**config.mk**
```make
export PLATFORM = ihp-sg13g2
export DESIGN_NAME = imem_loader
export DESIGN_NICKNAME = d
export VERILOG_FILES = /design/src/rtl/imem_loader.sv
export SDC_FILE = /design/constraint.sdc
export NUM_CORES = 1
export LEC_CHECK = 0
export BUFFER_PORTS_ARGS = -buffer_cell sg13g2_buf_2
export CORE_ASPECT_RATIO = 0.9
export CORE_MARGIN = 20
export CORE_UTILIZATION = 51
export CTS_CLUSTER_DIAMETER = 60
export DETAILED_ROUTE_END_ITERATION = 8
export PLACE_DENSITY = 0.71
export SYNTH_ARGS = -nofsm -noshare
export SYNTH_HDL_FRONTEND = slang
export SYNTH_SLANG_ARGS = --single-unit
```
**constraint.sdc**
```tcl
create_clock -name clk -period 2.5 [get_ports clk]
set_input_delay 0.5 -clock clk [delete_from_list [all_inputs] [get_ports clk]]
set_output_delay 0.5 -clock clk [all_outputs]
set_load 0.01 [all_outputs]
```
**src/rtl/imem_loader.sv**
```systemverilog
// imem_loader: byte-wide host port that writes a program into instruction
// memory, verifies a trailing checksum byte and restarts the core from pc=0.
//
// Ports:
//   clk, rst_n      core clock, asynchronous active-low reset
//   ld_mode_i       async; high requests a load session
//   ld_strobe_i     async; a rising edge presents one byte on ld_data_i
//   ld_data_i       byte value, stable while ld_strobe_i is high
//   imem_we/waddr/wdata  one-cycle registered imem write port
//   core_hold       core freezes pc, acc and dmem writes while high
//   core_restart    one-cycle pulse: core resets pc and acc
//   ld_busy         high while loading bytes or waiting for the checksum
//   ld_err          sticky: the last session failed (bad checksum or abort)
module imem_loader #(
    parameter int unsigned IMEM_SZ     = 16,
    parameter int unsigned ADDR_W      = 4,
    parameter int unsigned DATA_W      = 8,
    parameter int unsigned SYNC_STAGES = 2
) (
    input  logic              clk,
    input  logic              rst_n,
    input  logic              ld_mode_i,
    input  logic              ld_strobe_i,
    input  logic [DATA_W-1:0] ld_data_i,
    output logic              imem_we,
    output logic [ADDR_W-1:0] imem_waddr,
    output logic [DATA_W-1:0] imem_wdata,
    output logic              core_hold,
    output logic              core_restart,
    output logic              ld_busy,
    output logic              ld_err
);

    localparam logic [ADDR_W-1:0] LAST_ADDR = ADDR_W'(IMEM_SZ - 1);

    typedef enum logic [2:0] {
        S_IDLE  = 3'd0,
        S_LOAD  = 3'd1,
        S_CHK   = 3'd2,
        S_START = 3'd3,
        S_RUN   = 3'd4,
        S_ERR   = 3'd5
    } state_t;

    // Synchronizer chains for the two asynchronous host controls
    logic [SYNC_STAGES-1:0] mode_sync;
    logic [SYNC_STAGES-1:0] stb_sync;
    logic                   stb_prev;
    logic                   mode_s;
    logic                   stb_rise;

    state_t            state_q, state_d;
    logic [ADDR_W-1:0] addr_q, addr_d;
    logic [DATA_W-1:0] sum_q, sum_d;
    logic              err_d;
    logic              we_d;
    logic [ADDR_W-1:0] waddr_d;
    logic [DATA_W-1:0] wdata_d;
    logic              hold_d;
    logic              restart_d;
    logic              busy_d;
    logic [DATA_W-1:0] sum_plus_byte;

    assign mode_s        = mode_sync[SYNC_STAGES-1];
    assign stb_rise      = stb_sync[SYNC_STAGES-1] & ~stb_prev;
    assign sum_plus_byte = sum_q + ld_data_i;

    // State register, datapath and registered outputs
    always_ff @(posedge clk or negedge rst_n) begin
        if (!rst_n) begin
            mode_sync    <= '0;
            stb_sync     <= '0;
            stb_prev     <= 1'b0;
            state_q      <= S_IDLE;
            addr_q       <= '0;
            sum_q        <= '0;
            ld_err       <= 1'b0;
            imem_we      <= 1'b0;
            imem_waddr   <= '0;
            imem_wdata   <= '0;
            core_hold    <= 1'b0;
            core_restart <= 1'b0;
            ld_busy      <= 1'b0;
        end else begin
            mode_sync    <= {mode_sync[SYNC_STAGES-2:0], ld_mode_i};
            stb_sync     <= {stb_sync[SYNC_STAGES-2:0], ld_strobe_i};
            stb_prev     <= stb_sync[SYNC_STAGES-1];
            state_q      <= state_d;
            addr_q       <= addr_d;
            sum_q        <= sum_d;
            ld_err       <= err_d;
            imem_we      <= we_d;
            imem_waddr   <= waddr_d;
            imem_wdata   <= wdata_d;
            core_hold    <= hold_d;
            core_restart <= restart_d;
            ld_busy      <= busy_d;
        end
    end

    // Next-state and datapath update; an abort (mode low) beats a strobe
    always_comb begin
        state_d = state_q;
        addr_d  = addr_q;
        sum_d   = sum_q;
        err_d   = ld_err;
        we_d    = 1'b0;
        waddr_d = imem_waddr;
        wdata_d = imem_wdata;
        unique case (state_q)
            S_IDLE: begin
                if (mode_s) begin
                    state_d = S_LOAD;
                    addr_d  = '0;
                    sum_d   = '0;
                    err_d   = 1'b0;
                end
            end
            S_LOAD: begin
                if (!mode_s) begin
                    state_d = S_ERR;
                    err_d   = 1'b1;
                end else if (stb_rise) begin
                    we_d    = 1'b1;
                    waddr_d = addr_q;
                    wdata_d = ld_data_i;
                    sum_d   = sum_plus_byte;
                    // Address saturates at the last word; no wrap
                    if (addr_q == LAST_ADDR) begin
                        state_d = S_CHK;
                    end else begin
                        addr_d = addr_q + ADDR_W'(1);
                    end
                end
            end
            S_CHK: begin
                if (!mode_s) begin
                    state_d = S_ERR;
                    err_d   = 1'b1;
                end else if (stb_rise) begin
                    if (sum_plus_byte == '0) begin
                        state_d = S_START;
                    end else begin
                        state_d = S_ERR;
                        err_d   = 1'b1;
                    end
                end
            end
            S_START: begin
                state_d = S_RUN;
            end
            S_RUN: begin
                if (!mode_s) state_d = S_IDLE;
            end
            S_ERR: begin
                if (!mode_s) state_d = S_IDLE;
            end
            default: begin
                state_d = S_IDLE;
            end
        endcase
    end

    // Outputs are decoded from the next state so the registered copies
    // line up with the state they describe
    always_comb begin
        hold_d    = 1'b0;
        restart_d = 1'b0;
        busy_d    = 1'b0;
        unique case (state_d)
            S_IDLE:  hold_d = err_d;
            S_LOAD:  begin hold_d = 1'b1; busy_d = 1'b1; end
            S_CHK:   begin hold_d = 1'b1; busy_d = 1'b1; end
            S_START: begin hold_d = 1'b1; restart_d = 1'b1; end
            S_RUN:   hold_d = 1'b0;
            S_ERR:   hold_d = 1'b1;
            default: hold_d = 1'b0;
        endcase
    end

endmodule

```
* Word level (Yosys, flattened, before mapping) *
Cells that the tools add are included.

operators by class
  $add $sub $neg = 2
  equality and inequality tests = 14
  multiplexer cells = 30
  bitwise logic cells = 2
  reductions and logical operators = 10

operator list
  kind                 number
  $mux 3               8
  $mux 8               3
  $mux 4               4
  $pmux 8 s2           1
  $pmux 3 s5           1
  $eq 3x2->1 const B   4
  $mux 1               10
  $eq 3x3->1 const B   3
  $add 8x8->8          1
  $logic_not 8->1      1
  $ne 2x2->1 const B   4
  $pmux 4 s2           1
  $eq 3x1->1 const B   2
  $logic_not 3->1      2
  $reduce_and 5->1     1
  $add 4x1->4 const B  1
  $eq 4x4->1 const B   1
  $reduce_and 4->1     1
  $reduce_or 2->1      2
  $reduce_or 4->1      1
  $pmux 1 s3           1
  $reduce_and 3->1     1
  $pmux 1 s2           1
  $reduce_bool 2->1    1
  other kinds (2)      2

word-level totals
  register bits after elaboration = 37
  output and inout port bits = 17
  word-level logic and storage cells = 71

* Logic depth before layout (Yosys ltp) *
Gate-level depths: netlist (run 1).

  depth after elaboration = 9
  depth in mapped cells = 9
  mapped depth without buffers = 8

* Worst setup path after synthesis (run 1) *
Ideal clock, no wire load.

  path kind = input to register
  from = input port ld_data_i[0]
  to = register ld_busy
  library setup time = 0.127 ns
  arrival time = 1.588 ns
  data required time = 2.373 ns
  setup slack = 0.785 ns
  stages on the path = 8
  path buffers = 0
  cells stage by stage = a21o_1 a221oi_1 o21ai_1 and3_2 or3_1 a221oi_1 o21ai_1 o21ai_1

on the way
  cells in the longest elaborated chain, start to end = 9
  elaborated cells on any way between the ends = 10
  those cells by class = add/sub (1); eq/ne (2); mux (5); reduce/logical (2)

RTL lines
  what                                      RTL line  text
  from (decl)                               24        input logic [DATA_W-1:0] ld_data_i,
  $add 8x8->8 (*)                           66        assign sum_plus_byte = sum_q + ld_data_i;
  $logic_not 8->1 (*)                       141       if (sum_plus_byte == '0) begin
  $mux 3 (*)                                141
  $mux 3 (*)                                140       end else if (stb_rise) begin
  $mux 3 (*)                                137       if (!mode_s) begin
  $pmux 3 s5 (*)                            110       unique case (state_q)
  named net state_d[2]                      52        state_t state_q, state_d;
  $eq 3x2->1 or $eq 3x1->1 (tied branches)  170       unique case (state_d)
  $reduce_or 2->1 (no source line) (*)      n/a
  $mux 1 (*)                                170
  named net busy_d                          61        logic busy_d;
  to (signal assigned)                      97        ld_busy <= busy_d;
  to (decl)                                 30        output logic ld_busy,

Mark *: on every way through the listed nets, which the timed path passes. The rest lies on a longest branch.
A chain may end at the register's enable or synchronous reset.

* Final worst setup path (run 1) *
Ends and elaborated chain as after synthesis.

==> out/metrics.csv, run 1 <==
stage,metric,value,unit
route,wire per inst,23.1,microns
route,Routed Antenna Nets,0,
logic_synthesis,sequential area share after synthesis,48.6,%
final_layout,Register Area,0.00181,sq mm
floorplanning,row cnt,20,
timing,final-report hold violation count,0,
logic_synthesis,synthesized area,0.00373,sq mm
route,DR vias,1722,
floorplanning,DIE AREA,0.0158,sq mm
setup_path,Critical Path Slowest Stage Cell,a221oi_1,
route,Detailed Route Iter0 Violations,63,
setup_path,Critical Path Max Stage Delay,0.27,ns
setup_path,critical path arrival,1.83,ns
floorplanning,core region area,0.00679,sq mm
clocking,Num CTS Buffers,9,
logic_synthesis,Avg Inst Size Synth,16.5,sq um
placement,DP HPWL,4.76,mm
clocking,CTS tree,done,
floorplanning,# IOs,29,
logic_synthesis,"top cells by area, synth","dfrbpq_1, o21ai_1, mux2_1, nand2_1, xnor2_1",
setup_path,crit path max fanout,7,
logic_synthesis,Synth top area share,48.6,%
power_and_ir_drop,overall power,2.07,mW
clocking,Resized Gates After CTS,0,
final_layout,Layout Nets,282,
setup_path,Critical Path End Type,flop,
clocking,clk slew on worst S/H paths,0.04,ns
worst_hold_path,Worst Hold Class,reg2reg,
route,Metal4 wire len,101,microns
setup_path,data required time of the worst path,2.60,ns
grt,Congestion Overflow GR,0,
clocking,setup bufs post-CTS,0,
final_layout,diodes inserted,0,
setup_path,CP cell instances,buf_2 -> a21o_1 -> a221oi_1 -> o21ai_1 -> and3_2 -> or3_1 -> a221oi_1 -> o21ai_1 -> o21ai_1,
timing,RSZ-0062 raised after global routing,no,
route,routed wire length,6.26,mm
grt,GRT Total Usage,5.80,%
run_status,status,"complete, no violations",
route,Metal3 WL,2.82,mm
timing,f_max,580,MHz
clocking,CTS Sinks,37,
floorplanning,n_taps,0,
timing,Setup TNS Final,0,ns
placement,Final GP Congestion,0.514,
logic_synthesis,top-count cell post-synth,dfrbpq_1,
timing,post-layout min period,1.72,ns
logic_synthesis,Post-Synthesis Cells,226,
timing,relative slew slack,88.8,%
grt,number of global-route vias before repair,1701,
floorplanning,chip width,130,microns
logic_synthesis,Post-synth top cells,"dfrbpq_1, o21ai_1, nand2_1, nor2_1, a21oi_1",
grt,initial antenna violation count,0,
grt,first-pass GRT wire length,10.1,mm
logic_synthesis,leading area contributor after synthesis,dfrbpq_1,
route,Pre-antenna DRT Iters,4,
timing,setup violators final,0,
clocking,worst skew pair latency,0.23,ns
floorplanning,Die Y,121,microns
setup_path,crit start category,input pin,
final_layout,Fill cells,380,
grt,pin count of the biggest net entering global routing,9,
clocking,Clock Tree Root,buf_4,
power_and_ir_drop,Max IR drop VDD,0.00472,V
flow_run,MaxCap Viol Count,0,
clocking,maximum buffer depth of the clock tree,2,
clocking,"Hold-fix buffers, CTS",0,
final_layout,fraction of layout cells with a size suffix above 1,15.5,%
route,Metal2 WL,3.34,mm
logic_synthesis,YS warnings,1,
setup_path,R2R Setup Slk,0.88,ns
final_layout,Multi-input gate area,0.00174,sq mm
timing,worst slew pin tran,0.280,ns
power_and_ir_drop,LEAKAGE,183,nW
timing,Final period util,68.9,%
route,vias per inst,6.35,
setup_path,crit-path leading delay family,compound AO/OA/AOI/OAI gates,
logic_synthesis,Synth Flop Type,dfrbpq_1,
logic_synthesis,synthesized net count,238,
timing,Fin Clk Skew,0.00699,ns
clocking,CTS H-Tree Depth,3,
final_layout,Area Overhead vs Synth,10.4,%
logic_synthesis,Yosys cell types,30,
setup_path,Worst path most repeated cell,o21ai_1,
setup_path,critical path type,in2reg,
route,residual DRC count,0,
power_and_ir_drop,Pwr Density,503,mW/mm^2
placement,port bufs,28,
logic_synthesis,Seq cells post-synth,37,
setup_path,CP bufs+invs,1,
timing,fin. max-slew vios,0,
floorplanning,Initial Util,55.0,%
timing,max-fanout violation count,0,
-- routing by layer --
metal,vias up,share of wire [%],GRT usage [%]
Metal1,910,-,-
Metal5,-,0,0
Metal4,0,1.6,0
Metal2,782,53,14.9
Metal3,30,45,9.22
-- logic make-up after synthesis --
family	Yosys count	share of synthesized area, %
buffers and inverters	20	4.81
flip-flops	37	48.6
AO/OA/AOI/OAI	62	17.1
multiplexers	9	4.38
AND/OR/NAND/NOR	84	19.7
XOR/XNOR	14	5.45
-- cells in the final DEF, fill, tap and decap left out --
master,count
dfrbpq_1,37
and4_2,1
buf_1,15
a21o_1,9
buf_2,28
mux2_1,9
xnor2_1,10
a221oi_1,6
nor2_1,17
or2_2,1
o21ai_1,31
nor4_1,3
a22oi_1,5
inv_1,12
or3_1,1
and3_1,2
inv_2,1
buf_4,9
nand2b_1,5
xor2_1,4
nand3_1,4
and3_2,1
nand2b_2,1
or2_1,3
nand2_1,22
nor2b_1,3
a21oi_1,11
nor3_1,9
and2_1,9
or4_1,2
-- metrics by stage --
| stage | cells | hold WS [ns] | cell area, sq um | worst slack, ns | util, % |
|---|---|---|---|---|---|
| 3_3_place_gp | 259 | 0.184 | 3970 | 0.595 | 58.5 |
| 4_1_cts | 271 | 0.200 | 4120 | 0.802 | 60.7 |
| 6_report | 271 | 0.197 | 4120 | 0.777 | 60.7 |
| 5_1_grt | 271 | 0.202 | 4120 | 0.684 | 60.7 |
| 2_1_floorplan | 226 | 0.184 | 3730 | 0.785 | - |
| 3_5_place_dp | 259 | 0.189 | 3970 | 0.561 | 58.5 |
-- sequential cells by signal (all words and copies together) (netlist names), 2 cells and up --
signal and cells:
imem_wdata 8, addr_q 4, state_q 3, mode_sync 2, stb_sync 2, imem_waddr 4
sum_q 8
-- power breakdown --
part | internal, mW | switching [mW]
registers | 1.08 | 0.116
clock network | 0.135 | 0.136
logic | 0.287 | 0.314
total | 1.51 | 0.565
-- final cells by class --
type	count	area share (%)
Sequential cell	37	44.0
Multi-Input combinational cell	169	42.2
Timing Repair Buffer	43	8.81
Clock buffer	9	3.17
Inverter	10	1.37
Clock inverter	3	0.396
-- worst paths after layout --
kind                         startpoint  cells after the start            end
max                        ld_data_i[0]                      9        ld_busy
min                         stb_sync[0]                      0    stb_sync[1]
max reg2reg                    sum_q[0]                      8        ld_busy
min reg2reg                 stb_sync[0]                      0    stb_sync[1]
max in group asynchronous         rst_n                      3  imem_wdata[7]
min in group asynchronous         rst_n                      1       sum_q[1]
Note: power is estimated with default switching activity, not from simulation.
==> run 2, diff against run 1 <==
--- a/config.mk
+++ b/config.mk
@@ -11,7 +11,7 @@
 export CORE_UTILIZATION = 51
 export CTS_CLUSTER_DIAMETER = 60
 export DETAILED_ROUTE_END_ITERATION = 8
-export PLACE_DENSITY = 0.71
+export PLACE_DENSITY = 0.74
 export SYNTH_ARGS = -nofsm -noshare
 export SYNTH_HDL_FRONTEND = slang
 export SYNTH_SLANG_ARGS = --single-unit
==> constraint.sdc (replaced) <==
create_clock -name clk -period 1.48 [get_ports clk]
set_input_delay 0.296 -clock clk [delete_from_list [all_inputs] [get_ports clk]]
set_output_delay 0.296 -clock clk [all_outputs]
set_load 0.01 [all_outputs]
==> out/metrics.csv, run 2 (synthesized netlist as in run 1, its figures left out) <==
stage,metric,value,unit,change
route,Detailed Route Iter0 Violations,100,,+59%
setup_path,Reg2Reg Depth,9,,+1
timing,hold_ws,0.155,ns,-0.0425 ns
clocking,Clock Tree Root,buf_4,,
floorplanning,chip width,130,microns,unchanged
setup_path,data required time of the worst path,1.58,ns,-1.02 ns
final_layout,Area Overhead vs Synth,14.9,%,
grt,pin count of the biggest net entering global routing,9,,unchanged
timing,Fin Clk Skew,0.00800,ns,+0.00101 ns
floorplanning,row cnt,20,,unchanged
final_layout,most frequent cells in the layout,"dfrbpq_1, buf_1, o21ai_1, buf_2, nand2_1",,
power_and_ir_drop,clock power share,12.8,%,-0.3 points
power_and_ir_drop,Cell Int Power,2.59,mW,+72%
clocking,worst skew pair latency,0.23,ns,about the same
timing,post-layout min period,1.47,ns,
floorplanning,DIE AREA,0.0158,sq mm,unchanged
setup_path,Worst path most repeated cell,o21ai_1,,
setup_path,R2R Setup Slk,0.01,ns,-0.87 ns
worst_hold_path,Hold Path Origin,ld_mode_i,,
setup_path,CP bufs+invs,1,,unchanged
route,Pre-antenna DRT Iters,4,,unchanged
route,routed wire length,6.68,mm,+6.7%
power_and_ir_drop,NetSw,989,uW,+75%
setup_path,critical path arrival,1.57,ns,-0.26 ns
power_and_ir_drop,sw frac,27.6,%,+0.33 points
timing,f_max,680,MHz,
power_and_ir_drop,LEAKAGE,178,nW,-2.8%
setup_path,crit path max fanout,4,,-3
final_layout,fraction of layout cells with a size suffix above 1,16.0,%,+0.54 points
final_layout,biggest registers after layout,"imem_wdata x8, sum_q x8",,
setup_path,Critical Path Slowest Stage Cell,a221oi_1,,
power_and_ir_drop,Logic pwr share,30.9,%,+1.9 points
grt,first-pass GRT wire length,10.6,mm,+4.8%
setup_path,Reg-to-Reg Start,sum_q[0],,
timing,RSZ-0062 raised after global routing,yes,,
floorplanning,# IOs,29,,unchanged
placement,Final GP Congestion,0.516,,+0.23%
route,Metal2 WL,3.46,mm,+3.7%
timing,Worst Slack Setup Final,0.00961,ns,-0.767 ns
final_layout,Layout Nets,304,,+7.8%
route,Metal3 WL,2.94,mm,+4.3%
floorplanning,n_taps,0,,unchanged
power_and_ir_drop,Max IR drop VDD,0.0113,V,+140%
placement,DP HPWL,5.12,mm,+7.6%
floorplanning,Die Y,121,microns,unchanged
route,Routed Antenna Nets,0,,unchanged
floorplanning,core region area,0.00679,sq mm,unchanged
worst_hold_path,Hold Path End,mode_sync[0],,
setup_path,crit start category,flop,,
placement,Placement Setup Slack,-0.160,ns,-0.721 ns
setup_path,critical path type,reg2reg,,
run_status,status,"complete, no violations",,
setup_path,Critical Path End Type,flop,,
clocking,Num CTS Buffers,9,,unchanged
clocking,clk slew on worst S/H paths,0.04,ns,about the same
route,vias per inst,6.04,,-4.9%
setup_path,CP cell instances,a21o_1 -> a221oi_1 -> o21ai_1 -> and3_2 -> or3_1 -> a221oi_1 -> buf_2 -> o21ai_1 -> o21ai_1,,
flow_run,MaxCap Viol Count,0,,unchanged
grt,initial antenna violation count,0,,unchanged
clocking,CTS Sinks,37,,unchanged
grt,GRT Total Usage,6.21,%,+0.41 points
clocking,CTS H-Tree Depth,3,,unchanged
setup_path,Critical Path Max Stage Delay,0.21,ns,-0.06 ns
setup_path,crit-path leading delay family,compound AO/OA/AOI/OAI gates,,
timing,setup violators final,0,,unchanged
route,residual DRC count,0,,unchanged
clocking,maximum buffer depth of the clock tree,2,,unchanged
clocking,"Hold-fix buffers, CTS",0,,unchanged
timing,relative slew slack,90.5,%,+1.7 points
worst_hold_path,Worst Hold Class,in2reg,,
power_and_ir_drop,Pwr Density,836,mW/mm^2,+66%
placement,port bufs,28,,unchanged
final_layout,Fill cells,354,,-6.8%
setup_path,worst flop-to-flop path endpoint,ld_busy,,
setup_path,CP Launch Point,sum_q[0],,
timing,Final period util,99.4,%,
route,wire per inst,22.8,microns,-1.3%
placement,cell count after placement,278,,+7.3%
final_layout,"commonest non-fill, non-tap cell in the layout",dfrbpq_1,,
floorplanning,Initial Util,55.0,%,unchanged
route,Metal4 wire len,276,microns,+170%
grt,Congestion Overflow GR,0,,unchanged
timing,final-report hold violation count,0,,unchanged
clocking,CTS tree,done,,
route,DR vias,1770,,+2.8%
timing,max-fanout violation count,0,,unchanged
timing,fin. max-slew vios,0,,unchanged
final_layout,diodes inserted,0,,unchanged
grt,number of global-route vias before repair,1693,,-0.47%
final_layout,Post-Layout Cell Count,293,,+8.1%
worst_hold_path,hold depth,1,,+1
final_layout,fin util,63.2,%,+2.5 points
timing,worst slew pin tran,0.239,ns,-0.0419 ns
power_and_ir_drop,share of power burned in registers,56.2,%,-1.7 points
## run 2: layer usage
metal   track usage (%)  up-vias  share of wire [%]
Metal2             16.7      769                 52
Metal5                0        -                  0
Metal3             9.29       51                 44
Metal4                0        0                4.1
Metal1                -      950                  -
## run 2: worst max path at each step
| stage | slack, ns | to | cells after the start |
|---|---|---|---|
| after detailed placement | -0.16 | ld_busy | 10 |
| after CTS | 0.004 | ld_busy | 9 |
| after global routing | -0.08 | ld_busy | 9 |
| after global placement | -0.04 | ld_busy | 10 |
| final | 0.01 | ld_busy | 9 |
| after floorplan | 0.003 | ld_busy | 8 |
## run 2: per-stage QoR
step / power, mW / TNS [ns] / area, sq um
finish: 3.58 / 0 / 4290
global route: 3.80 / -0.180 / 4290
CTS: 3.60 / 0 / 4270
global placement: 3.08 / -0.0854 / 4120
detailed placement: 3.13 / -0.637 / 4120
floorplan: 2.74 / 0 / 3730
## run 2: layout make-up
cell class	count	area (sq um)	share of cell area, %
Multi-Input combinational cell	169	1740	40.6
Inverter	10	56.2	1.31
Clock inverter	3	16.3	0.381
Timing Repair Buffer	65	528	12.3
Clock buffer	9	131	3.05
Sequential cell	37	1820	42.4
## run 2: repair_timing
item | CTS | global route
setup endpoints to repair | 1 | 5
resized for setup | 1 | 1
setup buffers | 1 | 2
pin swaps | 2 | 5
endpoints found under the hold margin | 0 | 0
## run 2: power groups by stage
| stage | registers, mW | logic, mW | clock network [mW] |
|---|---|---|---|
| finish | 2.01 | 1.11 | 0.460 |
| global route | 2.05 | 1.24 | 0.505 |
| CTS | 2.02 | 1.11 | 0.471 |
| detailed placement | 2.02 | 1.10 | 0 |
| global placement | 2.02 | 1.06 | 0 |
| floorplan | 2.02 | 0.720 | 0 |
==> run 3, diff against run 2 <==
--- a/config.mk
+++ b/config.mk
@@ -12,6 +12,7 @@
 export CTS_CLUSTER_DIAMETER = 60
 export DETAILED_ROUTE_END_ITERATION = 8
 export PLACE_DENSITY = 0.74
+export REMOVE_ABC_BUFFERS = 1
 export SYNTH_ARGS = -nofsm -noshare
 export SYNTH_HDL_FRONTEND = slang
 export SYNTH_SLANG_ARGS = --single-unit
==> out/metrics.csv, run 3 (synthesized netlist as in run 1, its figures left out) <==
stage,metric,value,unit,change
run_status,status,"complete, no violations",,
placement,port bufs,28,,unchanged
route,vias per inst,5.97,,-1.1%
timing,Final period util,95.6,%,-3.8 points
clocking,worst skew pair latency,0.22,ns,about the same
clocking,Num CTS Buffers,9,,unchanged
setup_path,critical path type,reg2reg,,
clocking,CTS Sinks,37,,unchanged
route,Detailed Route Iter0 Violations,79,,-21%
grt,first-pass GRT wire length,10.5,mm,-0.95%
floorplanning,n_taps,0,,unchanged
setup_path,crit path max fanout,4,,unchanged
timing,RSZ-0062 raised after global routing,yes,,
timing,max-fanout violation count,0,,unchanged
timing,relative slew slack,90.6,%,+0.14 points
grt,number of global-route vias before repair,1802,,+6.4%
setup_path,Critical Path End Type,flop,,
final_layout,most frequent cells in the layout,"dfrbpq_1, buf_1, buf_2, o21ai_1, nand2_1",,
timing,post-layout min period,1.41,ns,-0.0562 ns
worst_hold_path,Worst Hold Class,in2reg,,
floorplanning,row cnt,20,,unchanged
route,DR vias,1750,,-1.1%
clocking,Clock Tree Root,buf_4,,
timing,final-report hold violation count,0,,unchanged
timing,fin. max-slew vios,0,,unchanged
timing,setup violators final,0,,unchanged
power_and_ir_drop,Pwr Density,832,mW/mm^2,-0.38%
setup_path,data required time of the worst path,1.58,ns,about the same
floorplanning,DIE AREA,0.0158,sq mm,unchanged
power_and_ir_drop,LEAKAGE,175,nW,-2.0%
flow_run,MaxCap Viol Count,0,,unchanged
setup_path,critical path arrival,1.51,ns,-0.06 ns
clocking,CTS H-Tree Depth,3,,unchanged
power_and_ir_drop,Max IR drop VDD,0.00657,V,-42%
final_layout,Area Overhead vs Synth,15.1,%,
route,Routed Antenna Nets,0,,unchanged
timing,f_max,707,MHz,+4.0%
grt,Congestion Overflow GR,0,,unchanged
final_layout,fin util,63.3,%,+0.13 points
grt,GRT Metal4 Usage,0,%,unchanged
clocking,maximum buffer depth of the clock tree,2,,unchanged
grt,GR peak layer,Metal2,,
timing,hold_ws,0.158,ns,+0.00384 ns
grt,Metal3 Track Usage GR,9.71,%,+0.42 points
setup_path,crit start category,flop,,
timing,worst slew pin tran,0.235,ns,-0.00348 ns
route,Pre-antenna DRT Iters,4,,unchanged
grt,initial antenna violation count,0,,unchanged
placement,DP HPWL,4.89,mm,-4.5%
clocking,CTS tree,done,,
clocking,clk slew on worst S/H paths,0.04,ns,about the same
route,residual DRC count,0,,unchanged
placement,Final GP Congestion,0.505,,-2.1%
placement,cell count after placement,279,,+0.36%
final_layout,diodes inserted,0,,unchanged
floorplanning,core region area,0.00679,sq mm,unchanged
grt,GR Util Metal2,14.9,%,-1.9 points
timing,Fin Clk Skew,0.00735,ns,-0.000650 ns
floorplanning,chip width,130,microns,unchanged
floorplanning,# IOs,29,,unchanged
route,wire per inst,21.5,microns,-5.6%
floorplanning,Initial Util,55.0,%,unchanged
grt,GRT Total Usage,5.94,%,-0.27 points
route,routed wire length,6.30,mm,-5.6%
final_layout,Layout Nets,304,,unchanged
final_layout,fraction of layout cells with a size suffix above 1,17.4,%,+1.4 points
final_layout,biggest registers after layout,"imem_wdata x8, sum_q x8",,
final_layout,Fill cells,368,,+4.0%
final_layout,Post-Layout Cell Count,293,,unchanged
grt,pin count of the biggest net entering global routing,9,,unchanged
floorplanning,Die Y,121,microns,unchanged
timing,Setup TNS Final,0,ns,unchanged
==> run 3: repair_timing <==
action	4_1_cts	5_1_grt
setup buffers	0	3
hold buffers	0	0
gates resized for setup	0	6
hold endpoints to repair	0	0
setup endpoints to repair	0	6
==> run 3: per-stage QoR <==
stage | total power [mW] | setup WS (ns) | cell area [sq um]
after floorplan | 2.69 | -0.0314 | 3610
after global placement | 3.08 | -0.0775 | 4120
after detailed placement | 3.12 | -0.120 | 4120
after CTS | 3.58 | 0.0236 | 4270
after global routing | 3.80 | -0.0512 | 4300
final | 3.58 | 0.0658 | 4300
==> run 3: layout make-up <==
class                      count  area (sq um)  area share (%)
clock buffer                   9           131            3.04
inverter                      10          56.2            1.31
sequential                    37          1820            42.4
timing repair buffer          65           530            12.3
multi-input combinational    169          1740            40.6
clock inverter                 3          16.3           0.380
==> run 3: worst paths after layout <==
| path | startpoint | end | slack [ns] | depth (start not counted) |
|---|---|---|---|---|
| setup / recovery | sum_q[0] | ld_busy | 0.07 | 9 |
| min in group asynchronous | rst_n | imem_waddr[1] | 0.28 | 1 |
| hold reg to reg | mode_sync[0] | mode_sync[1] | 0.20 | 0 |
| hold / removal | ld_mode_i | mode_sync[0] | 0.16 | 1 |
| setup reg to reg | sum_q[0] | ld_busy | 0.07 | 9 |
| max in group asynchronous | rst_n | core_hold | 0.90 | 2 |
==> run 3: per-layer routing <==
layer / wire, microns / up-vias
Metal3: 2910 / 30
Metal4: 177 / 2
Metal2: 3220 / 769
Metal5: 3 / -
Metal1: - / 949
==> run 3: power by group <==
group	switching (mW)	internal (mW)
sequential	0.181	1.84
clock	0.226	0.229
combinational	0.570	0.531
==> run 3: worst max-delay path: stages, from the launching register on <==
cell and delay (ns):
dfrbpq_2 0.20, a21o_1 0.12, a221oi_1 0.18, o21ai_1 0.12
and3_2 0.11, or3_1 0.15, a221oi_1 0.13, buf_2 0.13
o21ai_1 0.07, o21ai_1 0.09
